--- config.mk ---
export PLATFORM = ihp-sg13g2
export DESIGN_NAME = keypad_encoder_flat
export DESIGN_NICKNAME = d
export VERILOG_FILES = /design/src/rtl/keypad_encoder_if.sv /design/src/rtl/keypad_encoder.sv /design/src/flat_wrapper.sv
export SDC_FILE = /design/constraint.sdc
export NUM_CORES = 1
export LEC_CHECK = 0
export BUFFER_PORTS_ARGS = -buffer_cell sg13g2_buf_4
export CAP_MARGIN = 5
export CELL_PAD_IN_SITES_DETAIL_PLACEMENT = 0
export CELL_PAD_IN_SITES_GLOBAL_PLACEMENT = 1
export CORE_ASPECT_RATIO = 1.1
export CORE_UTILIZATION = 40
export DETAILED_ROUTE_END_ITERATION = 10
export HOLD_SLACK_MARGIN = 0.05
export PLACE_DENSITY_LB_ADDON = 0.1
export SYNTH_ARGS = -nofsm -noshare
export SYNTH_HDL_FRONTEND = slang
export SYNTH_SLANG_ARGS = --single-unit
--- constraint.sdc ---
create_clock -name clk -period 4.1 [get_ports clk]
set_clock_uncertainty 0.05 [all_clocks]
set_input_delay 0.82 -clock clk [delete_from_list [all_inputs] [get_ports clk]]
set_output_delay 0.82 -clock clk [all_outputs]
set_load 0.03 [all_outputs]
--- src/rtl/keypad_encoder_if.sv ---
// Keypad-side and calculator-side signals of the keypad encoder.
// The encoder connects through the master modport; the keypad/calculator model uses slave.
interface keypad_encoder_if;
  logic [3:0] row_in;
  logic [3:0] col_out;
  logic [1:0] signal_out;
  logic [7:0] data_out;
  logic       key_pulse;

  modport master (
    input  row_in,
    output col_out,
    output signal_out,
    output data_out,
    output key_pulse
  );

  modport slave (
    output row_in,
    input  col_out,
    input  signal_out,
    input  data_out,
    input  key_pulse
  );
endinterface

--- src/rtl/keypad_encoder.sv ---
// 4x4 matrix keypad scanner with press/release debounce, feeding a calculator
// with a decimal operand (data_out) and an operator code (signal_out).
module keypad_encoder #(
  parameter int SCAN_DIV = 16,
  parameter int DEBOUNCE = 8
) (
  input  logic             clk,
  input  logic             rst,
  keypad_encoder_if.master kp
);

  localparam int SCAN_W = (SCAN_DIV > 1) ? $clog2(SCAN_DIV) : 1;
  localparam int DEB_W  = (DEBOUNCE > 1) ? $clog2(DEBOUNCE) : 1;
  localparam logic [SCAN_W-1:0] SCAN_LAST = SCAN_W'(SCAN_DIV - 1);
  localparam logic [DEB_W-1:0]  DEB_LAST  = DEB_W'(DEBOUNCE - 1);

  localparam logic [3:0] K_A    = 4'd10;
  localparam logic [3:0] K_B    = 4'd11;
  localparam logic [3:0] K_C    = 4'd12;
  localparam logic [3:0] K_STAR = 4'd13;
  localparam logic [3:0] K_HASH = 4'd14;
  localparam logic [3:0] K_D    = 4'd15;

  typedef enum logic [1:0] {
    SCAN,
    DEB_PRESS,
    HELD,
    DEB_RELEASE
  } state_t;

  state_t            r_state;
  logic [3:0]        r_col_out;
  logic [SCAN_W-1:0] r_scan_cnt;
  logic [DEB_W-1:0]  r_deb_cnt;
  logic [1:0]        r_row_idx;
  logic [3:0]        r_key;
  logic [1:0]        r_signal;
  logic [7:0]        r_data;
  logic              r_key_pulse;
  logic              r_new_entry;

  logic [3:0]  w_row_low;
  logic [3:0]  w_row_first;
  logic        w_any_low;
  logic [1:0]  w_row_idx;
  logic [1:0]  w_col_idx;
  logic        w_row_high;
  logic [11:0] w_accum;
  logic        w_fits;
  logic [3:0]  w_col_next;

  // Lowest-numbered low row wins when several rows are pulled down together.
  assign w_row_low = ~kp.row_in;
  generate
    for (genvar gi = 0; gi < 4; gi++) begin : g_row_prio
      if (gi == 0) begin : g_first
        assign w_row_first[gi] = w_row_low[gi];
      end else begin : g_rest
        assign w_row_first[gi] = w_row_low[gi] & ~(|w_row_low[gi-1:0]);
      end
    end
  endgenerate

  assign w_any_low  = |w_row_first;
  assign w_row_idx  = {w_row_first[3] | w_row_first[2], w_row_first[3] | w_row_first[1]};
  assign w_row_high = kp.row_in[r_row_idx];
  assign w_col_next = {r_col_out[2:0], r_col_out[3]};

  always_comb begin
    w_col_idx = 2'd0;
    case (r_col_out)
      4'b1110: w_col_idx = 2'd0;
      4'b1101: w_col_idx = 2'd1;
      4'b1011: w_col_idx = 2'd2;
      4'b0111: w_col_idx = 2'd3;
      default: w_col_idx = 2'd0;
    endcase
  end

  // Operand accumulate is done 12 bits wide so an overflowing digit can be detected and dropped.
  assign w_accum = ({4'd0, r_data} << 3) + ({4'd0, r_data} << 1) + {8'd0, r_key};
  assign w_fits  = (w_accum <= 12'd255);

  function automatic logic [3:0] key_code(input logic [1:0] row, input logic [1:0] col);
    logic [3:0] code;
    case ({row, col})
      4'b0000: code = 4'd1;
      4'b0001: code = 4'd2;
      4'b0010: code = 4'd3;
      4'b0011: code = K_A;
      4'b0100: code = 4'd4;
      4'b0101: code = 4'd5;
      4'b0110: code = 4'd6;
      4'b0111: code = K_B;
      4'b1000: code = 4'd7;
      4'b1001: code = 4'd8;
      4'b1010: code = 4'd9;
      4'b1011: code = K_C;
      4'b1100: code = K_STAR;
      4'b1101: code = 4'd0;
      4'b1110: code = K_HASH;
      default: code = K_D;
    endcase
    return code;
  endfunction

  function automatic logic [1:0] op_code(input logic [3:0] key);
    logic [1:0] code;
    case (key)
      K_A:     code = 2'b01;
      K_B:     code = 2'b10;
      K_C:     code = 2'b11;
      default: code = 2'b00;
    endcase
    return code;
  endfunction

  always_ff @(posedge clk) begin
    if (rst) begin
      r_state     <= SCAN;
      r_col_out   <= 4'b1110;
      r_scan_cnt  <= '0;
      r_deb_cnt   <= '0;
      r_row_idx   <= 2'd0;
      r_key       <= 4'd0;
      r_signal    <= 2'b00;
      r_data      <= 8'd0;
      r_key_pulse <= 1'b0;
      r_new_entry <= 1'b0;
    end else begin
      r_key_pulse <= 1'b0;
      case (r_state)
        SCAN: begin
          if (r_scan_cnt == SCAN_LAST) begin
            r_scan_cnt <= '0;
            if (w_any_low) begin
              r_state   <= DEB_PRESS;
              r_row_idx <= w_row_idx;
              r_key     <= key_code(w_row_idx, w_col_idx);
              r_deb_cnt <= '0;
            end else begin
              r_col_out <= w_col_next;
            end
          end else begin
            r_scan_cnt <= r_scan_cnt + 1'b1;
          end
        end

        DEB_PRESS: begin
          if (!w_row_high) begin
            if (r_deb_cnt == DEB_LAST) begin
              r_state     <= HELD;
              r_deb_cnt   <= '0;
              r_key_pulse <= 1'b1;
              r_signal    <= op_code(r_key);
              // Key action lands on the same edge as the strobe.
              if (r_key <= 4'd9) begin
                if (r_new_entry) begin
                  r_data      <= {4'd0, r_key};
                  r_new_entry <= 1'b0;
                end else if (w_fits) begin
                  r_data <= w_accum[7:0];
                end
              end else if (r_key == K_A || r_key == K_B || r_key == K_C) begin
                r_new_entry <= 1'b1;
              end else if (r_key == K_STAR) begin
                r_data      <= 8'd0;
                r_new_entry <= 1'b0;
              end
            end else begin
              r_deb_cnt <= r_deb_cnt + 1'b1;
            end
          end else begin
            r_deb_cnt  <= '0;
            r_state    <= SCAN;
            r_col_out  <= w_col_next;
            r_scan_cnt <= '0;
          end
        end

        HELD: begin
          if (w_row_high) begin
            r_state   <= DEB_RELEASE;
            r_deb_cnt <= '0;
          end
        end

        DEB_RELEASE: begin
          if (w_row_high) begin
            if (r_deb_cnt == DEB_LAST) begin
              r_state    <= SCAN;
              r_deb_cnt  <= '0;
              r_signal   <= 2'b00;
              r_col_out  <= w_col_next;
              r_scan_cnt <= '0;
            end else begin
              r_deb_cnt <= r_deb_cnt + 1'b1;
            end
          end else begin
            r_deb_cnt <= '0;
            r_state   <= HELD;
          end
        end

        default: r_state <= SCAN;
      endcase
    end
  end

  assign kp.col_out    = r_col_out;
  assign kp.signal_out = r_signal;
  assign kp.data_out   = r_data;
  assign kp.key_pulse  = r_key_pulse;

endmodule

--- src/flat_wrapper.sv ---
// flat-port wrapper written by rule: the top's interface ports become plain ports
module keypad_encoder_flat 
#(
  parameter int SCAN_DIV = 16,
  parameter int DEBOUNCE = 8
)
  (clk, rst, kp_row_in, kp_col_out, kp_signal_out, kp_data_out, kp_key_pulse);
  keypad_encoder_if kp_i ();
  input  logic clk;
  input  logic rst;
  input wire logic [$bits(kp_i.row_in)-1:0] kp_row_in;
  output wire logic [$bits(kp_i.col_out)-1:0] kp_col_out;
  output wire logic [$bits(kp_i.signal_out)-1:0] kp_signal_out;
  output wire logic [$bits(kp_i.data_out)-1:0] kp_data_out;
  output wire logic [$bits(kp_i.key_pulse)-1:0] kp_key_pulse;
  assign kp_i.row_in = kp_row_in;
  assign kp_col_out = kp_i.col_out;
  assign kp_signal_out = kp_i.signal_out;
  assign kp_data_out = kp_i.data_out;
  assign kp_key_pulse = kp_i.key_pulse;
  keypad_encoder #(.SCAN_DIV(SCAN_DIV), .DEBOUNCE(DEBOUNCE)) u_core (.clk(clk), .rst(rst), .kp(kp_i));
endmodule
-- After elaboration in Yosys (flattened, before gate mapping)
Memory sizes are Yosys's and may differ from the RTL's. A register that Yosys moved wholly into a read port is not among the register bits.
Cells that the tools add are included.
- eq/ne operators: 25
- order comparisons: 3
- mux-type cells: 43
- add/sub/neg operators: 4
- reduce and logical (&&, ||, !) cells: 19
- bitwise gates (word level): 11
- operator list (kind ; count):
    $mux W8 ; 5
    $mux W4 ; 9
    $eq A4 B4 Y1 const B ; 7
    $pmux W4 S3 ; 2
    $mux W2 ; 10
    $mux W3 ; 6
    $ne A2 B1 Y1 const B ; 8
    $add A11 B9 Y12 ; 1
    $add A12 B4 Y12 ; 1
    $le A12 B8 Y1 const B ; 1
    $pmux W2 S3 ; 2
    $pmux W3 S4 ; 1
    $reduce_and A6 Y1 ; 2
    $reduce_and A5 Y1 ; 2
    $pmux W2 S4 ; 1
    $reduce_and A4 Y1 ; 2
    $ne A3 B1 Y1 const B ; 2
    $reduce_and A3 Y1 ; 2
    $reduce_bool A3 Y1 ; 2
    $reduce_or A3 Y1 ; 2
    $mux W1 ; 5
    $not A1 Y1 ; 5
    $add A4 B1 Y4 const B ; 1
    $eq A2 B2 Y1 const B ; 2
    18 further kinds ; 24
- word-level logic and storage cells: 115
- register bits: 27
- bits in read-only memories: 64
- output and inout port bits: 15
- memories kept: 1
- input port bits: 6
- memories (memory ; depth ; bits a word ; read ports ; clocked after memory_dff ; wr ports ; RTL line ; RTL):
    (no name shown) ; 16 ; 4 ; 1 ; 1 ; 0 ; keypad_encoder.sv:86 ; case ({row, col})

-- Longest topological paths before layout
Gate-level depths: netlist of run 1.
- word-level depth: 8
- gate-level depth with buffers: 11
- mapped depth without buffers: 8

-- Worst setup path before layout of run 1
Ideal clock, no wire load.
- kind: input-to-reg
- from: input kp_row_in[3]
- to: register u_core.r_data[4], in the netlist u_core.kp.data_out[4]
- arrival time: 1885 ps
- stages on the path: 9
- data required time: 3924 ps
- library setup time: 126 ps
- buffers on the path: 1
- slack: 2039 ps
- path through: mux4_1 > nor3_2 > nand2_2 > or2_1 > a221oi_1 > and3_1 > buf_8 > nand3_1 > a21oi_1
- cells in the longest elaborated chain, start to end: 4
- RTL lines (element ; RTL line ; RTL):
    start, declared ; flat_wrapper.sv:11 ; input wire logic [$bits(kp_i.row_in)-1:0] kp_row_in;
    $bmux W1 S2 ; keypad_encoder.sv:66 ; assign w_row_high = kp.row_in[r_row_idx];
    $mux W1 (not written as such) ; keypad_encoder.sv:66 ;
    $not A1 Y1 (no source line) ; n/a ;
    $reduce_and A6 Y1 (no source line) ; n/a ;
    end signal, assigned ; keypad_encoder.sv:159 ; r_data <= {4'd0, r_key};
    end signal, assigned ; keypad_encoder.sv:162 ; r_data <= w_accum[7:0];
    end, declared ; keypad_encoder.sv:38 ; logic [7:0] r_data;
Every way passes these cells. The select of a mux whose other input is x is not followed.
A chain may end at the register's enable or synchronous reset.

-- Worst setup path after layout of run 1
- from: input kp_row_in[3]
- to: register u_core.r_data[2], in the netlist u_core.kp.data_out[2]
The elaborated chain is that of the path after synthesis.

==> results of run 1 <==
-- path summary, 6_finish.rpt --
kind	start	end	slack, ns
worst max-delay path	kp_row_in[3]	u_core.kp.data_out[2]	1.89
worst min-delay path	u_core.kp.data_out[1]	u_core.kp.data_out[1]	0.26
worst min register to register	u_core.kp.data_out[1]	u_core.kp.data_out[1]	0.26
worst max register to register	u_core.kp.data_out[1]	u_core.kp.data_out[2]	1.95
-- cell type report --
cell class	instances	area [um2]
clock buffer	9	131
fill	728	5970
clock inverter	1	5.44
tie	31	225
inverter	10	54.4
sequential	31	1520
multi-input combinational	288	2850
timing repair buffer	49	501
-- registers in the layout, summed over array words and instances (netlist names) --
register,flops
u_core.kp.col_out,4
u_core.kp.data_out,8
u_core.kp.key_pulse,1
u_core.kp.signal_out,2
u_core.r_deb_cnt,3
u_core.r_key,4
u_core.r_new_entry,1
u_core.r_row_idx,2
u_core.r_scan_cnt,4
u_core.r_state,2
-- cells in the final DEF, fill, tap and decap left out, drive strengths merged, types with 11 or more instances in the layout --
cell	n
inv	11
nand3	21
and2	19
a21oi	33
o21ai	35
nor3	21
nor2b	17
tiehi	31
nor2	33
nand2	19
buf	58
dfrbpq	31
nand2b	11
-- cell families (layout without fill, tap and decap cells) --
kind of cell,Yosys count,count (layout),share of synthesized area
buf+inv,33,69,0.0633
mux,4,4,0.0198
simple gates,171,171,0.330
flops,31,31,0.325
compound gates,96,96,0.207
other cells,1,31,0.00155
xor+xnor,17,17,0.0528
-- per-stage QoR --
stage | utilization | area [um2] | hold slack [ns] | instances | setup slack (ns)
after global routing | 0.470 | 5290 | 0.280 | 419 | 1.72
final | 0.470 | 5290 | 0.256 | 419 | 1.89
after global placement | 0.457 | 5150 | 0.243 | 409 | 1.72
after floorplan | - | 4890 | 0.241 | 383 | 2.04
after detailed placement | 0.457 | 5150 | 0.253 | 409 | 1.68
after CTS | 0.470 | 5290 | 0.263 | 419 | 1.91
-- worst min-delay path, cell delays in order, from the launching register on --
cell      delay [ns]
dfrbpq_1        0.18
nand3_1         0.04
a21oi_1         0.05
-- report_power, final --
part / total [W] / switching (W) / internal [W]
sequential: 0.000407 / 0.000000919 / 0.000406
clock: 0.000151 / 0.0000703 / 0.0000808
combinational: 0.0000178 / 0.0000117 / 0.00000606
-- layer usage --
layer	vias to the layer above	share of wire	global-route usage
Metal5	-	0	0
Metal4	0	0.031	0.00186
Metal3	47	0.39	0.0819
Metal2	1119	0.58	0.173
Metal1	1364	-	-
==> impl_metrics.csv, run 1 <==
group,metric,value,unit
setup_path,rr_worst_depth,10,
routing,firstDrtPassIters,4,
setup_path,critPathCaptureType,"flop",
hold_path,holdPathStages,2,
routing,drt_iter0_markers,141,
cts,max-clock-path-buffers,2,
routing,wl,8480,um
placement,place_hpwl,6760,um
global_routing,grt_pass1_vias,2467,
global_routing,grt_pass1_wl,14500,um
power,ir_drop,1.08,mV
setup_path,cpMostUsedCell,"a221oi_1",
cts,numCtsBuffers,9,
sta,finalCritPeriodShare,0.538,
synthesis,synth_flop_cell,"dfrbpq_1",
routing,dr_wl_metal4,267,um
setup_path,crit_chain,"buf_4, mux4_1, nor3_2, nand2_2, or2_1, a221oi_1, nand3_1, a221oi_1, nor3_1",
die,die_h,148,um
sta,setup_tns,0,ns
sta,maxSlewViolCount,0,
setup_path,worstPathRequired,4.14,ns
finish,area_growth,13.1,%
sta,max_freq,453,MHz
setup_path,cp_slowest_stage_delay,0.32,ns
synthesis,netlist_top_cells_area,"dfrbpq_1, o21ai_1, a21oi_1",
setup_path,critPathBufInv,1,
global_routing,overflow,0,
cts,cts-root-buf,"buf_4",
cts,cts_tree,"built",
setup_path,critical_path.top_delay_family,"simple AND/OR/NAND/NOR gates",
die,dieArea,20500,um2
sta,worstMarginPinSlew,0.373,ns
synthesis,synth_area,4670,um2
global_routing,grtUsageTotal,0.0608,
routing,post-route-drc-count,0,
setup_path,path_max_fanout,8,
placement,gp_routability_congestion,0.478,
sta,drv_fanout,0,
finish,diodes,0,
finish,fin_nets,426,
synthesis,synth.most_common_cell,"o21ai_1",
power,p_leak,385,nW
routing,vias,2530,
setup_path,slowest_stage,"nand3_1",
cts,h-tree-depth,3,
setup_path,criticalPathCategory,"primary input to flop",
setup_path,cp.depth,9,
routing,route.detailed.wl_per_inst,20.2,um
global_routing,grt_max_degree,9,
sta,relSlewSlack,0.851,
cts,cts_setup_buffers,0,
cts,clk_latency,0.22,ns
die,n_tap_cell,0,
die,fp.dieW,138,um
synthesis,yosys_warnings,1,
die,start_util,0.415,
hold_path,worstHoldPathType,"flop to flop",
cts,cts_resized,0,
flow_run,maxCapViolations,0,
cts,hold_buffers,0,
synthesis,ys_ff_latch,31,
die,io_pins,21,
routing,metal2_length,4890,um
sta,hold_viol,0,
global_routing,antenna_found_initial,0,
power,p_per_area,109,nW/um2
die,core.rowCount,29,
placement,io_buffers,20,
status,outcome,"complete, no violations",
sta,setup_viol,0,
cts,cts.sinks,31,
cts,clk_pin_slew,0.04,ns
setup_path,cp.arrival,2.25,ns
routing,ant_nets,0,
synthesis,synth_top_cell_by_area,"dfrbpq_1",
routing,wl_metal3,3320,um
routing,routed_via_density,6.04,
synthesis,netlist.area_leader.share,0.325,
synthesis,ys_types,32,
setup_path,start_kind,"primary input",
synthesis,seq_area_frac_synth,0.325,
die,coreArea,11300,um2
power,finalPower,0.000577,W
sta,period_minus_slack,2.21,ns
synthesis,synth_top_cells_by_count,"o21ai_1, a21oi_1, nor2_1, dfrbpq_1, nand3_1",
synthesis,syn_area_per_cell,13.2,um2
finish,drive_gt1_frac,0.0788,
synthesis,synthesis.instances,353,
sta,rsz0062_at_grt,"no",
No activity file was read; power rests on OpenSTA's default activity.
==> run 2, diff against run 1 <==
==> constraint.sdc (replaced) <==
create_clock -name clk -period 2.3 [get_ports clk]
set_clock_uncertainty 0.05 [all_clocks]
set_input_delay 0.46 -clock clk [delete_from_list [all_inputs] [get_ports clk]]
set_output_delay 0.46 -clock clk [all_outputs]
set_load 0.03 [all_outputs]
==> run 2 against run 1 <==
Net effect: design area grew 0.55%; register-to-register slack lost 1.6 ns; sequential cell count is the same; core utilization grew 0.26 points; sequential share of layout area shrank 0.16 points; combinational power grew 80%; count of clock-buffer cells in the layout is the same; critical path depth is the same.
==> impl_metrics.csv, run 2 (same netlist as run 1, synthesis figures left out) <==
group,metric,value,unit
die,die_h,148,um
placement,place_hpwl,6950,um
routing,wl,8750,um
cts,h-tree-depth,3,
finish,diodes,0,
global_routing,overflow,0,
global_routing,antenna_found_initial,0,
setup_path,worstPathRequired,2.35,ns
setup_path,reg2reg_to,"u_core.kp.data_out[2]",
cts,cts_setup_buffers,0,
finish,final_common_cell,"o21ai_1",
cts,clk_pin_slew,0.04,ns
cts,cts_tree,"built",
setup_path,cp_slowest_stage_delay,0.32,ns
hold_path,worstHoldPathType,"flop to flop",
hold_path,min_to,"u_core.r_row_idx[1]",
setup_path,cp.arrival,2.00,ns
placement,io_buffers,20,
die,fp.dieW,138,um
sta,setup_viol,0,
die,coreArea,11300,um2
setup_path,critPathCaptureType,"flop",
die,dieArea,20500,um2
finish,final_cell_mix,"o21ai_1, nor2_1, a21oi_1, buf_1",
routing,post-route-drc-count,0,
setup_path,slowest_stage,"nand3_1",
global_routing,grt_max_degree,9,
cts,hold_buffers,0,
power,ir_drop,1.35,mV
routing,ant_nets,0,
global_routing,grtUsageTotal,0.0625,
sta,worstMarginPinSlew,0.391,ns
routing,route.detailed.wl_per_inst,20.7,um
sta,finalCritPeriodShare,0.847,
status,outcome,"complete, no violations",
cts,cts_resized,0,
finish,fin_nets,430,
flow_run,maxCapViolations,0,
hold_path,holdPathStages,2,
routing,drt_iter0_markers,192,
sta,max_freq,513,MHz
routing,vias,2552,
finish,drive_gt1_frac,0.0780,
hold_path,hold_start,"u_core.r_row_idx[1]",
cts,clk_latency,0.22,ns
die,start_util,0.415,
finish,largest_reg_flops,8,
cts,cts.sinks,31,
finish,nFillCells,721,
power,p_leak,387,nW
setup_path,r2r_slack,0.35,ns
routing,wl_metal3,3440,um
sta,rsz0062_at_grt,"no",
setup_path,criticalPathCategory,"flop to flop",
setup_path,crit_chain,"buf_1, xnor2_1, o21ai_1, a22oi_1, nand2_2, a221oi_1, nand3_1, a221oi_1, nor3_1",
routing,firstDrtPassIters,4,
routing,dr_wl_metal4,170,um
placement,gp_routability_congestion,0.477,
power,p_per_area,194,nW/um2
sta,setup_tns,0,ns
cts,numCtsBuffers,9,
sta,holdWs,0.272,ns
routing,routed_via_density,6.03,
finish,area_growth,13.7,%
setup_path,cpMostUsedCell,"a221oi_1",
die,n_tap_cell,0,
setup_path,rr_worst_depth,9,
die,io_pins,21,
routing,metal2_length,5140,um
cts,max-clock-path-buffers,2,
global_routing,grt_pass1_wl,14600,um
sta,period_minus_slack,1.95,ns
sta,relSlewSlack,0.844,
setup_path,reg2reg_from,"u_core.kp.data_out[1]",
global_routing,grt_pass1_vias,2520,
sta,drv_fanout,0,
setup_path,start_kind,"flop",
die,core.rowCount,29,
cts,cts-root-buf,"buf_4",
sta,hold_viol,0,
sta,maxSlewViolCount,0,
setup_path,path_max_fanout,8,
[run 2: power by group]
group | switching, W | internal [W] | total, W
logic | 0.0000210 | 0.0000111 | 0.0000321
registers | 0.00000165 | 0.000724 | 0.000726
clock network | 0.000128 | 0.000144 | 0.000272
total | 0.000151 | 0.000880 | 0.00103
[run 2: area by class of cell]
type,instances,area [um2],area share
clock inverter,1,5.44,0.00102
multi-input combinational,288,2850,0.537
timing repair buffer,53,530,0.0997
tie,31,225,0.0423
clock buffer,9,131,0.0246
inverter,10,54.4,0.0102
sequential,31,1520,0.286
[run 2: worst max path at each step]
stage                          start  depth (start not counted)  slack, ns                     to
6_report       u_core.kp.data_out[1]                          9       0.35  u_core.kp.data_out[2]
5_1_grt        u_core.kp.data_out[1]                          9       0.15  u_core.kp.data_out[2]
3_5_place_dp            kp_row_in[3]                          9       0.25  u_core.kp.data_out[2]
2_1_floorplan           kp_row_in[3]                          9       0.60  u_core.kp.data_out[4]
4_1_cts        u_core.kp.data_out[1]                          9       0.38  u_core.kp.data_out[2]
3_3_place_gp            kp_row_in[3]                          9       0.31  u_core.kp.data_out[2]
[run 2: through the flow]
step           power [W]  cell area, um2  std cells  setup slack [ns]   util
2_1_floorplan   0.000755            4890        383             0.599      -
3_3_place_gp    0.000765            5180        413             0.308  0.460
3_5_place_dp    0.000766            5180        413             0.252  0.460
4_1_cts          0.00104            5320        423             0.378  0.472
5_1_grt          0.00107            5320        423             0.147  0.472
6_report         0.00103            5320        423             0.352  0.472
[run 2: layer usage]
layer	vias up	GRT usage	share of wire
Metal5	-	0	0
Metal4	0	0	0.019
Metal3	37	0.0838	0.39
Metal2	1133	0.180	0.59
Metal1	1382	-	-
[run 2: critical path, delay by kind of cell, from the launching register on]
kind            cells  cell delay (ns)
simple gates        3             0.50
xor+xnor            1             0.18
buf+inv             1             0.19
compound gates      4             0.70
flops               1             0.21
==> run 3, diff against run 2 <==
==> constraint.sdc (replaced) <==
create_clock -name clk -period 1.7 [get_ports clk]
set_clock_uncertainty 0.05 [all_clocks]
set_input_delay 0.34 -clock clk [delete_from_list [all_inputs] [get_ports clk]]
set_output_delay 0.34 -clock clk [all_outputs]
set_load 0.03 [all_outputs]
==> run 3 against run 2 <==
Net effect: fmax rose by 24%; worst hold slack got worse by 0.042 ns; design area rose by 3.9%; core utilization rose by 1.8 points; sequential cell count did not move; count of clock-buffer cells in the layout did not move; sequential power rose by 35%; critical endpoint is now u_core.kp.data_out[4]; highest routed layer unchanged.
==> impl_metrics.csv, run 3 (same netlist as run 1, synthesis figures left out) <==
group,metric,value,unit
die,coreArea,11300,um2
cts,numCtsBuffers,9,
finish,nFillCells,724,
hold_path,worstHoldPathType,"primary input to flop",
sta,maxSlewViolCount,0,
global_routing,grt.busiest_layer,"Metal2",
global_routing,grt_use_metal3,0.0883,
setup_path,cp.arrival,1.62,ns
global_routing,grt_pass1_vias,2603,
placement,io_buffers,20,
status,outcome,"complete, no violations",
routing,ant_nets,0,
flow_run,maxCapViolations,0,
routing,routed_via_density,5.98,
finish,final_cell_mix,"buf_1, o21ai_1, nor2_1, a21oi_1, tiehi",
sta,period_minus_slack,1.57,ns
global_routing,antenna_found_initial,0,
placement,gp_routability_congestion,0.472,
die,io_pins,21,
cts,clk_pin_slew,0.04,ns
cts,cts.sinks,31,
placement,place_hpwl,7050,um
routing,vias,2649,
setup_path,critPathCaptureType,"flop",
die,dieArea,20500,um2
finish,diodes,0,
placement,dp.cells,430,
routing,dr_wl_metal4,351,um
power,ir_drop,2.38,mV
setup_path,criticalPathCategory,"flop to flop",
global_routing,grtUsageTotal,0.0636,
cts,hold_buffers,0,
global_routing,grtUsagemetal2,0.178,
cts,cts-root-buf,"buf_4",
setup_path,slowest_stage,"and3_2",
routing,wl_metal3,3580,um
finish,area_growth,18.2,%
setup_path,path_max_fanout,8,
global_routing,grt_pass1_wl,15000,um
setup_path,cp_slowest_stage_delay,0.24,ns
global_routing,use_metal4,0.00116,
setup_path,crit_chain,"buf_1, nor2b_1, or2_1, a22oi_1, nand2_2, a221oi_1, and3_2, nand3_1, a21oi_1",
sta,finalCritPeriodShare,0.925,
power,p_per_area,254,nW/um2
finish,drive_gt1_frac,0.111,
routing,firstDrtPassIters,5,
finish,largest_reg_flops,8,
finish,instances_no_fill,443,
die,die_h,148,um
sta,max_freq,636,MHz
sta,setup_viol,0,
sta,worstMarginPinSlew,0.357,ns
power,p_leak,373,nW
routing,metal2_length,5100,um
routing,route.detailed.wl_per_inst,20.4,um
die,n_tap_cell,0,
setup_path,worstPathRequired,1.75,ns
die,fp.dieW,138,um
sta,hold_viol,0,
routing,drt_iter0_markers,181,
cts,clk_latency,0.23,ns
finish,final_core_utilization,0.490,
die,core.rowCount,29,
cts,max-clock-path-buffers,2,
setup_path,start_kind,"flop",
finish,final_common_cell,"buf_1",
die,start_util,0.415,
setup_path,critical_path.top_delay_family,"simple AND/OR/NAND/NOR gates",
global_routing,overflow,0,
global_routing,grt_max_degree,9,
finish,fin_nets,450,
cts,cts_tree,"built",
cts,h-tree-depth,3,
setup_path,critPathBufInv,1,
sta,relSlewSlack,0.858,
routing,wl,9030,um
sta,holdWs,0.230,ns
routing,post-route-drc-count,0,
sta,drv_fanout,0,
## run 3: cell types whose count changed in the layout (fill, tap and decap cells not counted), moves of 2 or more
cell,change
buf_8,+2
dfrbpq_1,-5
buf_1,+12
buf_2,+6
dfrbpq_2,+5
## run 3: path summary, 6_finish.rpt
path / from / endpoint / slack [ns] / depth (start not counted)
worst min register to register: u_core.r_row_idx[1] / u_core.r_row_idx[1] / 0.27 / 2
worst min-delay path: rst / u_core.r_deb_cnt[2] / 0.23 / 2
worst max-delay path: u_core.kp.data_out[1] / u_core.kp.data_out[4] / 0.13 / 9
worst max register to register: u_core.kp.data_out[1] / u_core.kp.data_out[4] / 0.13 / 9
## run 3: worst reg2reg max path: stages (launching register included)
cell	delay, ns
dfrbpq_2	0.23
buf_1	0.10
nor2b_1	0.08
or2_1	0.12
a22oi_1	0.17
nand2_2	0.09
a221oi_1	0.16
and3_2	0.24
nand3_1	0.10
a21oi_1	0.11
## run 3: timing repair
item                                    in CTS  in global routing
endpoints found under the setup margin       0                  8
setup buffers                                0                  3
resized for setup                            0                 13
## run 3: where the power goes
| group | internal (W) | switching (W) | total [W] |
|---|---|---|---|
| clock | 0.000195 | 0.000181 | 0.000377 |
| sequential | 0.000980 | 0.00000216 | 0.000983 |
| combinational | 0.0000154 | 0.0000291 | 0.0000445 |
| total | 0.00119 | 0.000213 | 0.00140 |
## run 3: final cells by class
class	count	area, um2	area share
Tie cell	31	225	0.0407
Timing Repair Buffer	73	719	0.130
Inverter	10	54.4	0.00986
Clock buffer	9	131	0.0237
Sequential cell	31	1530	0.277
Multi-Input combinational cell	288	2860	0.518
Clock inverter	1	5.44	0.000986
## run 3: routing by layer
| metal | part of all wire | vias up |
|---|---|---|
| Metal1 | - | 1420 |
| Metal2 | 0.56 | 1165 |
| Metal3 | 0.40 | 64 |
| Metal4 | 0.039 | 0 |
| Metal5 | 0 | - |
## run 3: through the flow
stage / instance area (um2) / setup TNS, ns / total power [W] / setup slack, ns
CTS: 5460 / 0 / 0.00142 / 0.0161
finish: 5520 / 0 / 0.00140 / 0.127
floorplan: 4890 / 0 / 0.00102 / 0.119
global route: 5520 / -0.00994 / 0.00146 / -0.00994
global placement: 5330 / 0 / 0.00104 / 0.0550
detailed placement: 5330 / 0 / 0.00104 / 0.00596
